The PDK used here is IHP SG13G2 with a modified .lib file: the timing, capacitance and power values were changed, while the .lef, .gds and wire RC files are unchanged. All results below are for the modified .lib, and differ from what the original PDK gives.

<file path="src/rtl/semaforo_pkg.sv">
// Shared definitions for the two-way traffic-light controller: lamp
// encodings, phase type and default phase durations.
package semaforo_pkg;

    localparam logic [2:0] LAMP_VERDE    = 3'b001;
    localparam logic [2:0] LAMP_AMARELO  = 3'b010;
    localparam logic [2:0] LAMP_VERMELHO = 3'b100;

    localparam logic [7:0] D_VERDE    = 8'd1;
    localparam logic [7:0] D_AMARELO  = 8'd3;
    localparam logic [7:0] D_VERMELHO = 8'd2;

    typedef enum logic [1:0] {
        VERDE,
        AMARELO,
        VERMELHO
    } phase_t;

    // Last counter value of a phase lasting t cycles; a zero duration
    // behaves like a one-cycle phase.
    function automatic logic [7:0] dur_limit(input logic [7:0] t);
        return (t == 8'd0) ? 8'd0 : t - 8'd1;
    endfunction

endpackage

</file>
<file path="src/rtl/semaforo_timer.sv">
// Phase cycle counter shared by all phases: counts up from zero, flags the
// terminal count and is cleared whenever the phase changes.
module semaforo_timer
    import semaforo_pkg::*;
(
    input  logic       clk,
    input  logic       rst,
    input  logic       clear,
    input  logic [7:0] limit,
    output logic [7:0] cnt,
    output logic       tc
);

    // Counter holds at the limit instead of wrapping if not cleared.
    always_ff @(posedge clk or posedge rst) begin
        if (rst) begin
            cnt <= 8'd0;
        end else if (clear) begin
            cnt <= 8'd0;
        end else if (cnt != limit) begin
            cnt <= cnt + 8'd1;
        end
    end

    // Terminal count: this is the last cycle of the current phase.
    always_comb begin
        tc = (cnt == limit);
    end

endmodule

</file>
<file path="src/rtl/semaforo.sv">
// Two-way traffic-light controller. Light A cycles green/yellow/red with
// programmable durations; light B is decoded from A's phase so that at
// least one light is always red. The button cuts A's green short.
module semaforo
    import semaforo_pkg::*;
#(
    parameter logic [7:0] T_VERDE    = D_VERDE,
    parameter logic [7:0] T_AMARELO  = D_AMARELO,
    parameter logic [7:0] T_VERMELHO = D_VERMELHO
) (
    input  logic       clk,
    input  logic       rst,
    input  logic       bt,
    output logic [2:0] A,
    output logic [2:0] B
);

    localparam logic [7:0] LIM_VERDE    = dur_limit(T_VERDE);
    localparam logic [7:0] LIM_AMARELO  = dur_limit(T_AMARELO);
    localparam logic [7:0] LIM_VERMELHO = dur_limit(T_VERMELHO);

    phase_t     phase;
    phase_t     phase_next;
    logic [7:0] cnt;
    logic [7:0] limit;
    logic       tc;
    logic       advance;

    // Select the terminal count of the phase in progress and decide whether
    // this edge leaves the phase (timeout, or button while green).
    always_comb begin
        limit = LIM_VERDE;
        case (phase)
            VERDE:    limit = LIM_VERDE;
            AMARELO:  limit = LIM_AMARELO;
            VERMELHO: limit = LIM_VERMELHO;
            default:  limit = LIM_VERDE;
        endcase
        advance = tc || (bt && (phase == VERDE));
    end

    semaforo_timer u_timer (
        .clk   (clk),
        .rst   (rst),
        .clear (advance),
        .limit (limit),
        .cnt   (cnt),
        .tc    (tc)
    );

    // Phase register; reset returns to green on the main road.
    always_ff @(posedge clk or posedge rst) begin
        if (rst) begin
            phase <= VERDE;
        end else begin
            phase <= phase_next;
        end
    end

    // Next phase follows the fixed green -> yellow -> red rotation.
    always_comb begin
        phase_next = phase;
        if (advance) begin
            case (phase)
                VERDE:    phase_next = AMARELO;
                AMARELO:  phase_next = VERMELHO;
                VERMELHO: phase_next = VERDE;
                default:  phase_next = VERDE;
            endcase
        end
    end

    // Lamp decode: B may only leave red while A is red, and turns yellow in
    // A's final red cycle so B clears before A goes green.
    always_comb begin
        A = LAMP_VERMELHO;
        B = LAMP_VERMELHO;
        case (phase)
            VERDE:   A = LAMP_VERDE;
            AMARELO: A = LAMP_AMARELO;
            VERMELHO: begin
                A = LAMP_VERMELHO;
                B = (cnt == LIM_VERMELHO) ? LAMP_AMARELO : LAMP_VERDE;
            end
            default: A = LAMP_VERMELHO;
        endcase
    end

endmodule

</file>
<file path="config.mk">
export PLATFORM = ihp-sg13g2
export DESIGN_NAME = semaforo
export DESIGN_NICKNAME = d
export VERILOG_FILES = /design/src/rtl/semaforo_pkg.sv /design/src/rtl/semaforo_timer.sv /design/src/rtl/semaforo.sv
export SDC_FILE = /design/constraint.sdc
export NUM_CORES = 1
export LEC_CHECK = 0
export ABC_AREA = 0
export BUFFER_PORTS_ARGS = -buffer_cell sg13g2_buf_2
export CAP_MARGIN = 20
export CORE_AREA = 25 25 88 91
export DETAILED_ROUTE_END_ITERATION = 7
export DIE_AREA = 0 0 113 116
export LIB_FILES = /design/modified/sg13g2_stdcell_typ_1p20V_25C.lib
export PLACE_DENSITY = 0.42
export SLEW_MARGIN = 20
export SYNTH_ARGS = -nofsm -noshare
export SYNTH_HDL_FRONTEND = slang
export SYNTH_SLANG_ARGS = --single-unit
</file>
<file path="constraint.sdc">
create_clock -name clk -period 0.8 [get_ports clk]
set_input_delay 0.04 -clock clk [delete_from_list [all_inputs] [get_ports clk]]
set_output_delay 0.04 -clock clk [all_outputs]
set_load 0.02 [all_outputs]
</file>
<file path="ihp-sg13g2_excerpts/config.mk">
# Some lines of ihp-sg13g2/config.mk
# A value set with ?= is a default, which the design's own settings replace.
export DONT_USE_CELLS += \
sg13g2_lgcp_1 \
sg13g2_sighold \
sg13g2_slgcp_1 \
sg13g2_dfrbp_2
export IO_PLACER_V ?= Metal2
export IO_PLACER_H ?= Metal3
export MIN_ROUTING_LAYER    ?= Metal2
export MAX_ROUTING_LAYER    ?= Metal5
</file>
<file path="ihp-sg13g2_excerpts/tech.lef">
# Some lines of ihp-sg13g2/lef/sg13g2_tech.lef
LAYER Metal2
  TYPE ROUTING ;
  DIRECTION VERTICAL ;
  PITCH 0.48 ;
  WIDTH 0.20 ;
END Metal2
LAYER Metal3
  TYPE ROUTING ;
  DIRECTION HORIZONTAL ;
  PITCH 0.42 ;
  WIDTH 0.20 ;
END Metal3
LAYER Metal4
  TYPE ROUTING ;
  DIRECTION VERTICAL ;
  PITCH 0.48 ;
  WIDTH 0.20 ;
END Metal4
LAYER Metal5
  TYPE ROUTING ;
  DIRECTION HORIZONTAL ;
  PITCH 0.42 ;
  WIDTH 0.20 ;
END Metal5
# Some lines of ihp-sg13g2/lef/sg13g2_stdcell.lef
SITE CoreSite
  CLASS CORE ;
  SIZE 0.48 BY 3.78 ;
END CoreSite
</file>
<file path="ihp-sg13g2_excerpts/setRC.tcl">
# Some lines of ihp-sg13g2/setRC.tcl
# kohm/um and pF/um, for estimates until the routed wires are extracted.
set_layer_rc -layer Metal2 -resistance 2.53519E-03 -capacitance 1.69121E-04
set_layer_rc -layer Metal3 -resistance 1.54329E-03 -capacitance 1.82832E-04
set_layer_rc -layer Metal4 -resistance 6.31424E-04 -capacitance 1.66454E-04
set_layer_rc -layer Metal5 -resistance 6.84051E-04 -capacitance 8.57431E-05
set_wire_rc -signal -resistance 2.07259E-03 -capacitance 1.73072E-04
set_wire_rc -clock -resistance 2.48603E-03 -capacitance 1.44812E-04
</file>
<file path="ihp-sg13g2_excerpts/modified/cells.lib">
/* Modified .lib (not the original IHP SG13G2 values) */
/* Excerpt of the modified library that the flow read. Cells: for some kinds of gate, the type with
   the most instances after synthesis of the first run. Some cells of the worst setup path after
   layout of the first run are included. Some of that path's arcs have their delay table, with only
   the index points near the path's slews and loads. The other tables are samples, cut to their
   first index points. Everything else is left out. */
/* /design/modified/sg13g2_stdcell_typ_1p20V_25C.lib (modified) */
library (sg13g2_stdcell_typ_1p20V_25C) {
  delay_model : table_lookup;
  capacitive_load_unit (1,pf);
  leakage_power_unit : "1pW";
  time_unit : "1ns";
  voltage_unit : "1V";
  nom_voltage : 1.2;
  power_lut_template (POWER_7x7ds1) {
    variable_1 : input_transition_time;
    variable_2 : total_output_net_capacitance;
  }
  lu_table_template (TIMING_DELAY_7x7ds1) {
    variable_1 : input_net_transition;
    variable_2 : total_output_net_capacitance;
  }
  power_lut_template (passive_POWER_7x1ds1) {
    variable_1 : input_transition_time;
  }
  cell (sg13g2_a21oi_1) {
    area : 9.072;
    cell_leakage_power : 80.1339;
    pin (Y) {
      direction : "output";
      function : "!((A1*A2)+B1)";
      max_capacitance : 0.3;
      timing () {
        related_pin : "A1";
        timing_sense : negative_unate;
        timing_type : combinational;
        cell_rise (TIMING_DELAY_7x7ds1) {
          index_1 ("0.0186, 0.0966");
          index_2 ("0.001, 0.0234, 0.039");
          values ( \
            "0.0431574, 0.164407, 0.247237", \
            "0.066836, 0.194269, 0.277489" \
          );
        }
      }
    }
    pin (A1) {
      direction : "input";
      capacitance : 0.00280295;
      rise_capacitance : 0.00277691;
      fall_capacitance : 0.00282899;
    }
    pin (A2) {
      direction : "input";
      capacitance : 0.00283603;
      rise_capacitance : 0.00287911;
      fall_capacitance : 0.00279294;
    }
    pin (B1) {
      direction : "input";
      capacitance : 0.00267681;
      rise_capacitance : 0.00274238;
      fall_capacitance : 0.00261124;
    }
  }
  cell (sg13g2_and4_1) {
    area : 14.5152;
    cell_leakage_power : 103.298;
    pin (X) {
      direction : "output";
      function : "(A*B*C*D)";
      max_capacitance : 0.3;
      timing () {
        related_pin : "A";
        timing_sense : positive_unate;
        timing_type : combinational;
        cell_rise (TIMING_DELAY_7x7ds1) {
          index_1 ("0.0186, 0.0966, 0.174");
          index_2 ("0.001, 0.0234");
          values ( \
            "0.0773724, 0.133722", \
            "0.0978248, 0.154641", \
            "0.114529, 0.171969" \
          );
        }
      }
    }
    pin (A) {
      direction : "input";
      capacitance : 0.00194321;
      rise_capacitance : 0.00193225;
      fall_capacitance : 0.00195417;
    }
    pin (B) {
      direction : "input";
      capacitance : 0.00204655;
      rise_capacitance : 0.00207481;
      fall_capacitance : 0.00201827;
    }
    pin (C) {
      direction : "input";
      capacitance : 0.00204278;
      rise_capacitance : 0.00207868;
      fall_capacitance : 0.00200688;
    }
    pin (D) {
      direction : "input";
      capacitance : 0.0020493;
      rise_capacitance : 0.00209294;
      fall_capacitance : 0.00200565;
    }
  }
  cell (sg13g2_buf_1) {
    area : 7.2576;
    cell_leakage_power : 65.087;
    pin (X) {
      direction : "output";
      function : "A";
      max_capacitance : 0.3;
    }
    pin (A) {
      direction : "input";
      capacitance : 0.00174281;
      rise_capacitance : 0.0017654;
      fall_capacitance : 0.00172022;
    }
  }
  cell (sg13g2_buf_2) {
    area : 9.072;
    pin (X) {
      direction : "output";
      function : "A";
      max_capacitance : 0.6;
      timing () {
        related_pin : "A";
        timing_sense : positive_unate;
        timing_type : combinational;
        cell_rise (TIMING_DELAY_7x7ds1) {
          index_1 ("0.0186, 0.0966");
          index_2 ("0.001, 0.0468");
          values ( \
            "0.0409299, 0.0921275", \
            "0.0682611, 0.120248" \
          );
        }
      }
    }
    pin (A) {
      direction : "input";
      capacitance : 0.00201683;
      rise_capacitance : 0.00205051;
      fall_capacitance : 0.00198315;
    }
  }
  cell (sg13g2_dfrbpq_1) {
    area : 48.9888;
    cell_leakage_power : 316.52;
    pin (Q) {
      direction : "output";
      function : "IQ";
      max_capacitance : 0.3;
      timing () {
        related_pin : "CLK";
        timing_sense : non_unate;
        timing_type : rising_edge;
        cell_fall (TIMING_DELAY_7x7ds1) {
          index_1 ("0.0186, 0.0966, 0.174");
          index_2 ("0.001, 0.0234");
          values ( \
            "0.0910282, 0.12338", \
            "0.113217, 0.145643", \
            "0.128134, 0.160543" \
          );
        }
      }
    }
    pin (CLK) {
      direction : "input";
      capacitance : 0.00243732;
      rise_capacitance : 0.00261303;
      fall_capacitance : 0.00223232;
      internal_power () {
        rise_power (passive_POWER_7x1ds1) {
          index_1 ("0.0186, 0.0966, 0.174");
          values ( \
            "0.0161283, 0.0155643, 0.0156029" \
          );
        }
      }
    }
    pin (D) {
      direction : "input";
      capacitance : 0.00124927;
      rise_capacitance : 0.00124039;
      fall_capacitance : 0.00125815;
    }
    pin (RESET_B) {
      direction : "input";
      capacitance : 0.00447626;
      rise_capacitance : 0.004485;
      fall_capacitance : 0.00446897;
    }
    ff (IQ,IQN) {
      clear : "RESET_B'";
      clocked_on : "CLK";
      next_state : "D";
    }
  }
  cell (sg13g2_inv_1) {
    area : 5.4432;
    cell_leakage_power : 31.5016;
    pin (Y) {
      direction : "output";
      function : "!(A)";
      max_capacitance : 0.3;
      timing () {
        related_pin : "A";
        timing_sense : negative_unate;
        timing_type : combinational;
        cell_rise (TIMING_DELAY_7x7ds1) {
          index_1 ("0.0186, 0.0966, 0.174");
          index_2 ("0.001, 0.0234");
          values ( \
            "0.0166574, 0.0687665", \
            "0.0322651, 0.103177", \
            "0.040062, 0.130434" \
          );
        }
      }
    }
    pin (A) {
      direction : "input";
      capacitance : 0.00255203;
      rise_capacitance : 0.00259809;
      fall_capacitance : 0.00250598;
    }
  }
  cell (sg13g2_nand2_2) {
    area : 10.8864;
    pin (Y) {
      direction : "output";
      function : "!(A*B)";
      max_capacitance : 0.6;
      timing () {
        related_pin : "A";
        timing_sense : negative_unate;
        timing_type : combinational;
        cell_fall (TIMING_DELAY_7x7ds1) {
          index_1 ("0.0966, 0.174");
          index_2 ("0.001, 0.0468");
          values ( \
            "0.0301718, 0.105329", \
            "0.0374848, 0.127623" \
          );
        }
      }
    }
    pin (A) {
      direction : "input";
      capacitance : 0.00592712;
      rise_capacitance : 0.00602527;
      fall_capacitance : 0.00582897;
    }
    pin (B) {
      direction : "input";
      capacitance : 0.00605592;
      rise_capacitance : 0.00630945;
      fall_capacitance : 0.00580239;
    }
  }
  cell (sg13g2_nand3_1) {
    area : 9.072;
    cell_leakage_power : 53.1827;
    pin (Y) {
      direction : "output";
      function : "!(A*B*C)";
      max_capacitance : 0.3;
    }
    pin (A) {
      direction : "input";
      capacitance : 0.00305256;
      rise_capacitance : 0.00309068;
      fall_capacitance : 0.00301443;
    }
    pin (B) {
      direction : "input";
      capacitance : 0.00319006;
      rise_capacitance : 0.0033018;
      fall_capacitance : 0.00307831;
    }
    pin (C) {
      direction : "input";
      capacitance : 0.00315792;
      rise_capacitance : 0.00328627;
      fall_capacitance : 0.00302958;
    }
  }
  cell (sg13g2_nor2_1) {
    area : 7.2576;
    cell_leakage_power : 37.3156;
    pin (Y) {
      direction : "output";
      function : "!(A+B)";
      max_capacitance : 0.3;
      internal_power () {
        related_pin : "B";
        rise_power (POWER_7x7ds1) {
          index_1 ("0.0186, 0.0966");
          index_2 ("0.001, 0.0234");
          values ( \
            "0.00257644, 0.00305833", \
            "0.00248022, 0.00276618" \
          );
        }
      }
    }
    pin (A) {
      direction : "input";
      capacitance : 0.0031319;
      rise_capacitance : 0.00310255;
      fall_capacitance : 0.00316126;
    }
    pin (B) {
      direction : "input";
      capacitance : 0.00300663;
      rise_capacitance : 0.00308255;
      fall_capacitance : 0.0029307;
    }
  }
  cell (sg13g2_nor4_2) {
    area : 21.7728;
    pin (Y) {
      direction : "output";
      function : "!(A+B+C+D)";
      max_capacitance : 0.6;
      timing () {
        related_pin : "B";
        timing_sense : negative_unate;
        timing_type : combinational;
        cell_rise (TIMING_DELAY_7x7ds1) {
          index_1 ("0.0186, 0.0966");
          index_2 ("0.001, 0.0468");
          values ( \
            "0.0989539, 0.354524", \
            "0.122548, 0.379354" \
          );
        }
      }
      timing () {
        related_pin : "D";
        timing_sense : negative_unate;
        timing_type : combinational;
        cell_rise (TIMING_DELAY_7x7ds1) {
          index_1 ("0.0186, 0.0966");
          index_2 ("0.001, 0.0468");
          values ( \
            "0.0579073, 0.31612", \
            "0.0804796, 0.339944" \
          );
        }
      }
    }
    pin (A) {
      direction : "input";
      capacitance : 0.00593165;
      rise_capacitance : 0.00586312;
      fall_capacitance : 0.00600016;
    }
    pin (B) {
      direction : "input";
      capacitance : 0.00588867;
      rise_capacitance : 0.0058708;
      fall_capacitance : 0.00590654;
    }
    pin (C) {
      direction : "input";
      capacitance : 0.00584222;
      rise_capacitance : 0.00587115;
      fall_capacitance : 0.00581329;
    }
    pin (D) {
      direction : "input";
      capacitance : 0.00569999;
      rise_capacitance : 0.00589024;
      fall_capacitance : 0.00550974;
    }
  }
  cell (sg13g2_o21ai_1) {
    area : 9.072;
    cell_leakage_power : 48.1232;
    pin (Y) {
      direction : "output";
      function : "!((A1+A2)*B1)";
      max_capacitance : 0.3;
      timing () {
        related_pin : "A1";
        timing_sense : negative_unate;
        timing_type : combinational;
        cell_rise (TIMING_DELAY_7x7ds1) {
          index_1 ("0.0186, 0.0966, 0.174");
          index_2 ("0.001, 0.0234");
          values ( \
            "0.0561469, 0.187847", \
            "0.0800926, 0.215067", \
            "0.0956626, 0.238363" \
          );
        }
      }
    }
    pin (A1) {
      direction : "input";
      capacitance : 0.00367499;
      rise_capacitance : 0.00377596;
      fall_capacitance : 0.00357402;
    }
    pin (A2) {
      direction : "input";
      capacitance : 0.00364125;
      rise_capacitance : 0.00384502;
      fall_capacitance : 0.00343749;
    }
    pin (B1) {
      direction : "input";
      capacitance : 0.0034985;
      rise_capacitance : 0.00359659;
      fall_capacitance : 0.00340041;
    }
  }
  cell (sg13g2_xor2_1) {
    area : 14.5152;
    cell_leakage_power : 88.7122;
    pin (X) {
      direction : "output";
      function : "(A^B)";
      max_capacitance : 0.3;
      timing () {
        related_pin : "A";
        timing_sense : non_unate;
        timing_type : combinational;
        cell_rise (TIMING_DELAY_7x7ds1) {
          index_1 ("0.0186, 0.0966, 0.174");
          index_2 ("0.001, 0.0234, 0.039");
          values ( \
            "0.0299504, 0.0972402, 0.143327", \
            "0.0445432, 0.114121, 0.160358", \
            "0.0534735, 0.128331, 0.174955" \
          );
        }
      }
      internal_power () {
        related_pin : "B";
        rise_power (POWER_7x7ds1) {
          index_1 ("0.0186, 0.0966, 0.174");
          index_2 ("0.001, 0.0234");
          values ( \
            "0.00697626, 0.00656519", \
            "0.00629211, 0.0062376", \
            "0.0061393, 0.00616009" \
          );
        }
      }
    }
    pin (A) {
      direction : "input";
      capacitance : 0.00557291;
      rise_capacitance : 0.00563924;
      fall_capacitance : 0.00550657;
    }
    pin (B) {
      direction : "input";
      capacitance : 0.00498154;
      rise_capacitance : 0.00506027;
      fall_capacitance : 0.00490282;
    }
  }
}
</file>
Results with the modified .lib:
Yosys cells after proc, flatten, opt, wreduce, memory -nomap -nowiden
Cells that the tools add are included.
Storage, ports and cells
  bits in writable memories: 0
  memories kept: 0
  bits in read-only memories: 0
  bits in latches: 0
  input bits: 3
  bits in registers: 10
Cells by class
  divide/modulo/power cells: 0
  reduce and logical (&&, ||, !) cells: 4
  mux-type cells: 7
  add/subtract/negate cells: 1
  bitwise gates (word level): 0
  multiply operators: 0
  equality and inequality tests: 5
  magnitude comparators: 0
  shift-type cells: 0
Operators with widths (number)
  $mux W8: 2
  $add A8 B1 Y8 const B: 1
  $eq A8 B1 Y1 const B: 1
  $eq A8 B2 Y1: 1
  $ne A8 B2 Y1: 1
  $pmux W2 S2: 2
  $pmux W3 S2: 1
  $mux W3: 1
  $eq A2 B1 Y1 const B: 1
  $eq A2 B2 Y1 const B: 1
  $logic_not A2 Y1: 1
  $mux W2: 1
  $reduce_bool A2 Y1: 1
  $logic_and A1 B1 Y1: 1
  $logic_or A1 B1 Y1: 1

Longest topological paths before layout
Gate-level depths: netlist of the first run.
  depth in word-level cells: 5
  depth in mapped cells: 6
  depth with buffers taken out: 4

By module
From an unflattened synthesis of the first run, not the netlist that was laid out.
Unflattened totals
  cells, all modules: 86
  area total of the unflattened synthesis: 1306.4 um^2
Modules (own cells, without submodules)
  semaforo_timer: area an instance 1027.0 um^2, times used 1, cells each 63, seq. area each 391.9 um^2
  semaforo: area an instance 279.4 um^2, times used 1, cells each 23, seq. area each 98.0 um^2

Worst setup path before layout of the first run
No wires, ideal clock.
  kind: register to output
  start point: register u_timer.cnt[4]
  end point: output port B[1]
  data arrival time: 0.632 ns
  slack: 0.128 ns
  stages on the path, launching flop included: 4
  cell sequence: dfrbpq_1 > nor4_2 > nand2_2 > nor4_1
On the way
  cells in the longest elaborated chain, start to end: 3
Ends and longest elaborated chain
  start: declaration: line semaforo_timer.sv:10  | output logic [7:0] cnt,
  start signal: assignment: line semaforo_timer.sv:21  | cnt <= cnt + 8'd1;
  $eq A8 B1 Y1: line semaforo.sv:83  | B = (cnt == LIM_VERMELHO) ? LAMP_AMARELO : LAMP_VERDE;
  $mux W2: line semaforo.sv:83
  $mux W3: line semaforo.sv:78  | case (phase)
  end: declaration: line semaforo.sv:15  | output logic [2:0] B
No other way between the ends.

Worst setup path in the final report of the first run
  start point: register u_timer.cnt[5]
  end point: output port B[1]
Same word-level chain as after synthesis.

Cells and area after synthesis of the first run, for the excerpt's cell types
Cells by type
  nor2_1: number 13, area of all instances 94.3 um^2
  dfrbpq_1: number 10, area of all instances 489.9 um^2
  xor2_1: number 6, area of all instances 87.1 um^2
  nand3_1: number 4, area of all instances 36.3 um^2
  a21oi_1: number 3, area of all instances 27.2 um^2
  buf_1: number 3, area of all instances 21.8 um^2
  inv_1: number 3, area of all instances 16.3 um^2
  nor4_2: number 1, area of all instances 21.8 um^2
  and4_1: number 1, area of all instances 14.5 um^2
  nand2_2: number 1, area of all instances 10.9 um^2
  o21ai_1: number 1, area of all instances 9.1 um^2
  other types (12): number 19, area of all instances 226.8 um^2
  total: number 65, area of all instances 1056.0 um^2

Cell delays on the worst setup path of the routed design of the first run
Extracted parasitics: loads include the wires, and delays are computed at the effective capacitance, not at the whole load.
Start of the path
  kind: register to output
  clock arrival at the launching flip-flop: 0.1091 ns
Arcs
  dfrbpq_1: arc CLK -> Q, edge in and out rise -> fall, wire delay to the input 0.0000 ns, slew at the input 0.0394 ns, fanout 4, load 0.0231 pF, arc delay 0.1286 ns, arrival at the output 0.2378 ns
  nor4_2: arc B -> Y, edge in and out fall -> rise, wire delay to the input 0.0004 ns, slew at the input 0.0456 ns, fanout 2, load 0.0127 pF, arc delay 0.1724 ns, arrival at the output 0.4106 ns
  nand2_2: arc A -> Y, edge in and out rise -> fall, wire delay to the input 0.0002 ns, slew at the input 0.1511 ns, fanout 5, load 0.0231 pF, arc delay 0.0766 ns, arrival at the output 0.4874 ns
  nor4_2: arc D -> Y, edge in and out fall -> rise, wire delay to the input 0.0002 ns, slew at the input 0.0614 ns, fanout 1, load 0.0034 pF, arc delay 0.0839 ns, arrival at the output 0.5714 ns
  buf_2: arc A -> X, edge in and out rise -> rise, wire delay to the input 0.0000 ns, slew at the input 0.0882 ns, fanout 1, load 0.0245 pF, arc delay 0.0917 ns, arrival at the output 0.6632 ns
End of the path
  data arrival time: 0.6636 ns
  required time: 0.7600 ns
  slack: 0.0964 ns

Results with the modified .lib:
==> key figures, run 1 <==
Timing
  • Final setup skew: about 0.9 ps
  • Fin crit share: 88.0%
  • Setup violators final: 0
  • Max-fanout violation count: 0
  • Final Hold Vio Count: 0
  • Rel. slew slack: between 90% and 100%
  • Unrepaired setup endpoints after global routing: no
  • Final Critical Period: approximately 700 ps
  • Max Clk Rate: 1420 MHz
  • Setup TNS: 0 ps
  • Worst-Margin Slew: about 160 ps
  • Hold slack final: 51.6 ps
  • Final max-slew violation count: 0

Layout
  • Fillers: 284
  • Fraction of layout instances using a drive strength above 1: 21.1%
  • Most common cell after layout, fill and taps aside: nor2_1
  • Diodes inserted: 0
  • Final net count: 81
  • Most frequent cells in the layout: nor2_1 (13), buf_2 (11), dfrbpq_1 (10)
  • Layout overhead on the synthesized area: 6.87%

Power
  • Reg power frac: 59.0%
  • Clock group share of total power: 7.4%
  • PwrDens: roughly 2100 mW/mm²
  • Switching power: approximately 0.64 mW
  • Internal power: 1.74 mW
  • Leakage power: 124 nW
  • Gate power share: 33.6%
  • Sw frac: 26.9%
  • Worst vdd rail ir drop: 0.0279 V

Yosys
  • Simple-gate area share of the yosys netlist: approximately 30%
  • Seq/Total Area, Yosys: 46.4%
  • Multiplexer area fraction after synthesis: 0%
  • Syn Nets: 68
  • XOR/XNOR Fraction of Synth Area: 9.62%
  • Fraction of the mapped netlist area in compound gates: 6.19%
  • Syn_area_per_cell: about 16 µm²
  • Post-Syn Instances: 65
  • Largest family of logic cells by synthesized area: simple AND/OR/NAND/NOR gates
  • Cell area after synthesis: 0.00106 mm²
  • Synth cell types: 23
  • Ys Warns: 1
  • Seq cells post-synth: 10

Global routing
  • First-pass GRT wire length: 2820 µm
  • GRT overflow: 0
  • GR Layer Usage Metal4: 0%
  • Vias in the first global route: 443
  • Grt Metal2 use: 4.75%
  • Most Used Layer, Global Route: Metal2
  • GR Util Metal3: 3.56%
  • Antenna violations before repair: 0
  • Largest net degree at the start of global routing: 9
  • Total Routing Usage GR: about 2%

Die
  • Initial Util: 26.3%
  • Die H: 116 µm
  • Die area: 0.0131 mm²
  • Ports: 9
  • Die W: about 110 µm
  • Number of well taps: 0
  • CORE AREA: 0.00401 mm²
  • Row count: 17

Hold path
  • Min-delay src: bt
  • Hold crit path type: in -> reg
  • Hold path endpoint: u_timer.cnt[1]
  • Hold depth: 2

Route
  • DR vias/cell: just over 6
  • DRT Pass-1 Iters: 3
  • WL/cell: 23.7 µm
  • Routed via count: 469
  • Final antenna-violating net count: 0
  • # DRC: 0
  • Drt first-iter violations: 53
  • WL final: roughly 1800 µm

Clock tree
  • H-tree depth: 1
  • Clock Pin Slew Worst Setup and Hold Paths: 40 ps
  • TritonCTS clock tree: built
  • Clock Sinks: 10
  • Clock buffer depth: 2
  • Worst skew pair latency: 110 ps
  • Clock root buffer: buf_2
  • Number of buffers created by CTS: 3
  • CTS Hold Bufs: 0

Placed design
  • GP Congestion: 0.467
  • IO Port Bufs: 8
  • Hpwl dp: 1360 µm

Setup path
  • Crit path kind: reg -> out
  • CP Capture Type: output port
  • Bufs and invs on worst path: 1
  • Highest net fanout along the worst path: 5
  • Worst path required time: 760 ps
  • Worst R2R End: phase[1]
  • Cell family with most CP delay: simple AND/OR/NAND/NOR gates
  • CP max stage delay: 170 ps
  • Arrival time at the worst endpoint: 660 ps
  • Worst r2r src: u_timer.cnt[5]
  • CP dominant cell by count: nor4_2
  • Critical Path Start Type: flop
  • R2R depth: 5
  • Crit path cell chain: nor4_2, nand2_2, nor4_2, buf_2
  • Slowest-stage cell, CP: nor4_2
  • R2R Setup Slk: approximately 130 ps

Run
  • Max cap viols: 0

Outcome
  • Outcome: completed
==> synthesized netlist by cell type (all sizes together) <==
library cell | n | area (µm²)
dfrbpq | 10 | 490
a21oi | 3 | 27.2
a221oi | 2 | 29.0
nand3 | 4 | 36.3
nor3 | 3 | 27.2
and3 | 1 | 12.7
nand2b | 2 | 18.1
nand2 | 5 | 39.9
xor2 | 6 | 87.1
nor2 | 14 | 105
and2 | 1 | 9.07
nor4 | 2 | 32.7
xnor2 | 1 | 14.5
inv | 3 | 16.3
nand4 | 1 | 10.9
nor2b | 1 | 9.07
o21ai | 1 | 9.07
buf | 4 | 67.1
and4 | 1 | 14.5
==> layout make-up <==
cell class,count,area [µm²],share of cell area (%)
repair buffers,12,102,9.00
inverters,3,16.3,1.45
multi-input cells,48,494,43.7
flip-flops and latches,10,490,43.4
clock buffers,3,27.2,2.41
==> registers in the layout, summed over array words and instances, names as in the netlist <==
name         cells
phase            2
u_timer.cnt      8
==> power groups by stage <==
stage | logic, mW | clock network, mW | registers (mW)
final | 0.799 | 0.177 | 1.40
after global routing | 0.887 | 0.201 | 1.42
after CTS | 0.791 | 0.182 | 1.40
after detailed placement | 0.788 | 0 | 1.41
after global placement | 0.798 | 0 | 1.41
after floorplan | 0.709 | 0 | 1.37
==> what timing repair did <==
item,in CTS,in global routing
resized for setup,0,1
endpoints found under the setup margin,0,2
setup buffers,0,1
==> worst register-to-register path, stage delays in order, from the launching register on <==
cell	delay, ps
dfrbpq_1	130
nor4_2	170
buf_1	90
and3_2	110
nor2_2	30
a221oi_1	60
==> through the flow <==
stage,power [mW],std cells,cell area [µm²],setup WS [ps],utilization (%)
after floorplan,2.08,65,1060,128,-
after global placement,2.21,72,1080,164,27.0
after detailed placement,2.20,72,1080,157,27.0
after CTS,2.38,75,1110,31.6,27.7
after global routing,2.51,76,1130,26.1,28.1
final,2.38,76,1130,96.4,28.1
==> worst max-delay path by stage <==
stage	endpoint	startpoint	slack, ps	cells past startpoint
after floorplan	B[1]	u_timer.cnt[4]	130	3
after global placement	phase[1]	u_timer.cnt[4]	160	4
after detailed placement	phase[1]	u_timer.cnt[4]	160	4
after CTS	B[1]	u_timer.cnt[4]	30	4
after global routing	B[1]	u_timer.cnt[5]	30	4
final	B[1]	u_timer.cnt[5]	100	4
==> cell families after synthesis <==
family          Yosys count
flops                    10
simple gates             35
compound gates            6
xor+xnor                  7
buf+inv                   7
==> per-layer routing <==
| layer | wire [µm] | vias up |
|---|---|---|
| Metal4 | 32 | 0 |
| Metal3 | 923 | 6 |
| Metal2 | 844 | 216 |
| Metal5 | 0 | - |
| Metal1 | - | 247 |
Note: power is estimated with default switching activity, not from simulation.
==> run 2: changes to the inputs <==
--- a/config.mk
+++ b/config.mk
@@ -12,7 +12,7 @@
 export DETAILED_ROUTE_END_ITERATION = 7
 export DIE_AREA = 0 0 113 116
 export LIB_FILES = /design/modified/sg13g2_stdcell_typ_1p20V_25C.lib
-export PLACE_DENSITY = 0.42
+export PLACE_DENSITY = 0.4
 export SLEW_MARGIN = 20
 export SYNTH_ARGS = -nofsm -noshare
 export SYNTH_HDL_FRONTEND = slang
Results with the modified .lib:
==> run 2 against run 1 <==
Via count grew 1.9%. Non-clock buffer count is the same. Worst hold slack lost 3.6 ps. Fmax shrank 2.6%. Clock power is essentially flat. First-iteration DRC count shrank 30%. Clock-buffer cell count is the same. Total power shrank 0.18%. Combinational power shrank 0.6%. Global-route usage grew 0.078 points. Critical endpoint is now B[0]. Largest cell class unchanged.
==> key figures, run 2 (synthesized netlist as in run 1, its figures left out) <==
Outcome
  • Outcome: completed

Setup path
  • Cell family with most CP delay: simple AND/OR/NAND/NOR gates
  • Worst path required time: 760 ps (about the same)
  • Bufs and invs on worst path: 2 (+1)
  • CP max stage delay: 130 ps (-40 ps)
  • Critical Path Start Type: flop
  • Critical path depth: 6 (+2)
  • R2R depth: 5 (unchanged)
  • Worst r2r src: u_timer.cnt[5]
  • Arrival time at the worst endpoint: 680 ps (+20 ps)
  • Crit path kind: reg -> out
  • CP Capture Type: output port
  • R2R Setup Slk: 170 ps (+40 ps)
  • Worst R2R End: phase[1]
  • Highest net fanout along the worst path: 5 (unchanged)
  • Slowest-stage cell, CP: dfrbpq_1
  • Crit path cell chain: nor4_2, buf_2, nand2_2, nor2_1, nor2_1, buf_2

Layout
  • Fillers: 284 (unchanged)
  • Post-route design area: 0.00113 mm² (+0.16%)
  • Largest registers: u_timer.cnt: 8 flops, phase: 2 flops
  • Reg with most FFs: u_timer.cnt
  • Fraction of layout instances using a drive strength above 1: 22.4% (+1.3 points)
  • Multi-input gate area: 494 µm² (unchanged)
  • Diodes inserted: 0 (unchanged)
  • Most common cell after layout, fill and taps aside: nor2_1
  • Layout overhead on the synthesized area: 7.04%
  • Reg area: 490 µm² (unchanged)
  • Most frequent cells in the layout: nor2_1 (13), buf_2 (12), dfrbpq_1 (10)
  • Largest register FFs: 8 (unchanged)
  • Final net count: 81 (unchanged)

Global routing
  • Largest net degree at the start of global routing: 9 (unchanged)
  • Total Routing Usage GR: 2.13% (+0.078 points)
  • Vias in the first global route: 482 (+8.8%)
  • Antenna violations before repair: 0 (unchanged)
  • GRT overflow: 0 (unchanged)
  • First-pass GRT wire length: 2990 µm (+6.1%)

Placed design
  • Placed Area: 0.00108 mm² (unchanged)
  • IO Port Bufs: 8 (unchanged)
  • GP Congestion: 0.487 (+4.4%)
  • Hpwl dp: 1380 µm (+1.6%)

Timing
  • Final max-slew violation count: 0 (unchanged)
  • Setup violators final: 0 (unchanged)
  • Final Hold Vio Count: 0 (unchanged)
  • Rel. slew slack: 94.2% (+0.36 points)
  • Fin crit share: 90.3% (+2.4 points)
  • Setup TNS: 0 ps (unchanged)
  • Worst-Margin Slew: 146 ps (-9.12 ps)
  • Final Critical Period: 722 ps (+18.8 ps)
  • Final setup skew: 1.75 ps (+0.837 ps)
  • Max Clk Rate: 1380 MHz (-2.6%)
  • Max-fanout violation count: 0 (unchanged)
  • Unrepaired setup endpoints after global routing: no

Hold path
  • Min-delay src: bt
  • Hold path endpoint: u_timer.cnt[1]
  • Hold crit path type: in -> reg
  • Hold depth: 2 (unchanged)

Clock tree
  • Clock Sinks: 10 (unchanged)
  • H-tree depth: 1 (unchanged)
  • Number of buffers created by CTS: 3 (unchanged)
  • Clock root buffer: buf_2
  • TritonCTS clock tree: built
  • Clock Pin Slew Worst Setup and Hold Paths: 40 ps (about the same)
  • CTS Hold Bufs: 0 (unchanged)
  • Clock buffer depth: 2 (unchanged)
  • Worst skew pair latency: 110 ps (about the same)

Route
  • # DRC: 0 (unchanged)
  • WL final: 1840 µm (+2.1%)
  • WL/cell: 24.2 µm (+2.1%)
  • Drt first-iter violations: 37 (-30%)
  • Routed via count: 478 (+1.9%)
  • DRT Pass-1 Iters: 4 (+1)
  • DR vias/cell: 6.29 (+1.9%)
  • Final antenna-violating net count: 0 (unchanged)

Die
  • Ports: 9 (unchanged)
  • Row count: 17 (unchanged)
  • CORE AREA: 0.00401 mm² (unchanged)
  • Number of well taps: 0 (unchanged)
  • Die H: 116 µm (unchanged)
  • Die area: 0.0131 mm² (unchanged)
  • Die W: 113 µm (unchanged)
  • Initial Util: 26.3% (unchanged)

Power
  • Worst vdd rail ir drop: 0.0139 V (-50%)
  • Reg power frac: 59.1% (about the same)
  • Gate power share: 33.5% (about the same)
  • Leakage power: 124 nW (-0.19%)
  • Power, Total: 2.37 mW (-0.18%)
  • Switching power: 0.632 mW (-1.0%)
  • Clock group share of total power: 7.4% (about the same)
  • Internal power: 1.74 mW (+0.13%)
  • PwrDens: 2100 mW/mm² (-0.34%)
  • Sw frac: 26.6% (-0.23 points)

Run
  • Max cap viols: 0 (unchanged)
[run 2: cell count changes in the layout (fill, tap and decap cells not counted)]
cell	change
buf_2	+1
buf_1	-1
[run 2: worst reg2reg max path, stage delays in order, from the launching register on]
cell and delay, ps:
dfrbpq_1 130, nor4_2 120, buf_2 80, nand2_2 50, o21ai_1 90, a221oi_1 80
[run 2: metrics by stage]
stage	hold WS (ps)	std cells	util, %	worst slack [ps]
finish	48.0	76	28.2	77.5
CTS	45.0	75	27.7	30.1
global route	54.4	76	28.2	5.94
global placement	161	72	27.0	162
detailed placement	161	72	27.0	158
floorplan	102	65	-	128
[run 2: per-layer routing]
metal / track usage (%) / vias to the layer above / part of all wire [%] / wire [µm]
Metal2: 4.85 / 218 / 47 / 871
Metal3: 3.61 / 13 / 50 / 913
Metal4: 0.176 / 0 / 2.8 / 51
Metal5: 0 / - / 0 / 0
Metal1: - / 247 / - / -
[run 2: worst max-delay path by stage]
| stage | from | end | slack, ps |
|---|---|---|---|
| final | u_timer.cnt[5] | B[0] | 80 |
| after CTS | u_timer.cnt[4] | B[1] | 30 |
| after detailed placement | u_timer.cnt[4] | phase[1] | 160 |
| after floorplan | u_timer.cnt[4] | B[1] | 130 |
| after global routing | u_timer.cnt[5] | B[0] | 6 |
| after global placement | u_timer.cnt[4] | B[1] | 160 |
[run 2: what timing repair did]
action,in CTS,in global routing
hold endpoints to repair,0,0
gates resized for setup,0,1
setup buffers,0,1
setup endpoints to repair,0,2
[run 2: layout make-up]
class / instances / share of cell area, %
timing repair buffer: 12 / 9.15
clock buffer: 3 / 2.41
inverter: 3 / 1.44
multi-input combinational: 48 / 43.7
sequential: 10 / 43.3
[run 2: power by group through the flow]
stage	Combinational, mW	Sequential, mW	Clock (mW)
2_1_floorplan	0.709	1.37	0
3_3_place_gp	0.792	1.42	0
3_5_place_dp	0.787	1.42	0
4_1_cts	0.791	1.41	0.184
5_1_grt	0.897	1.42	0.201
6_report	0.794	1.40	0.176
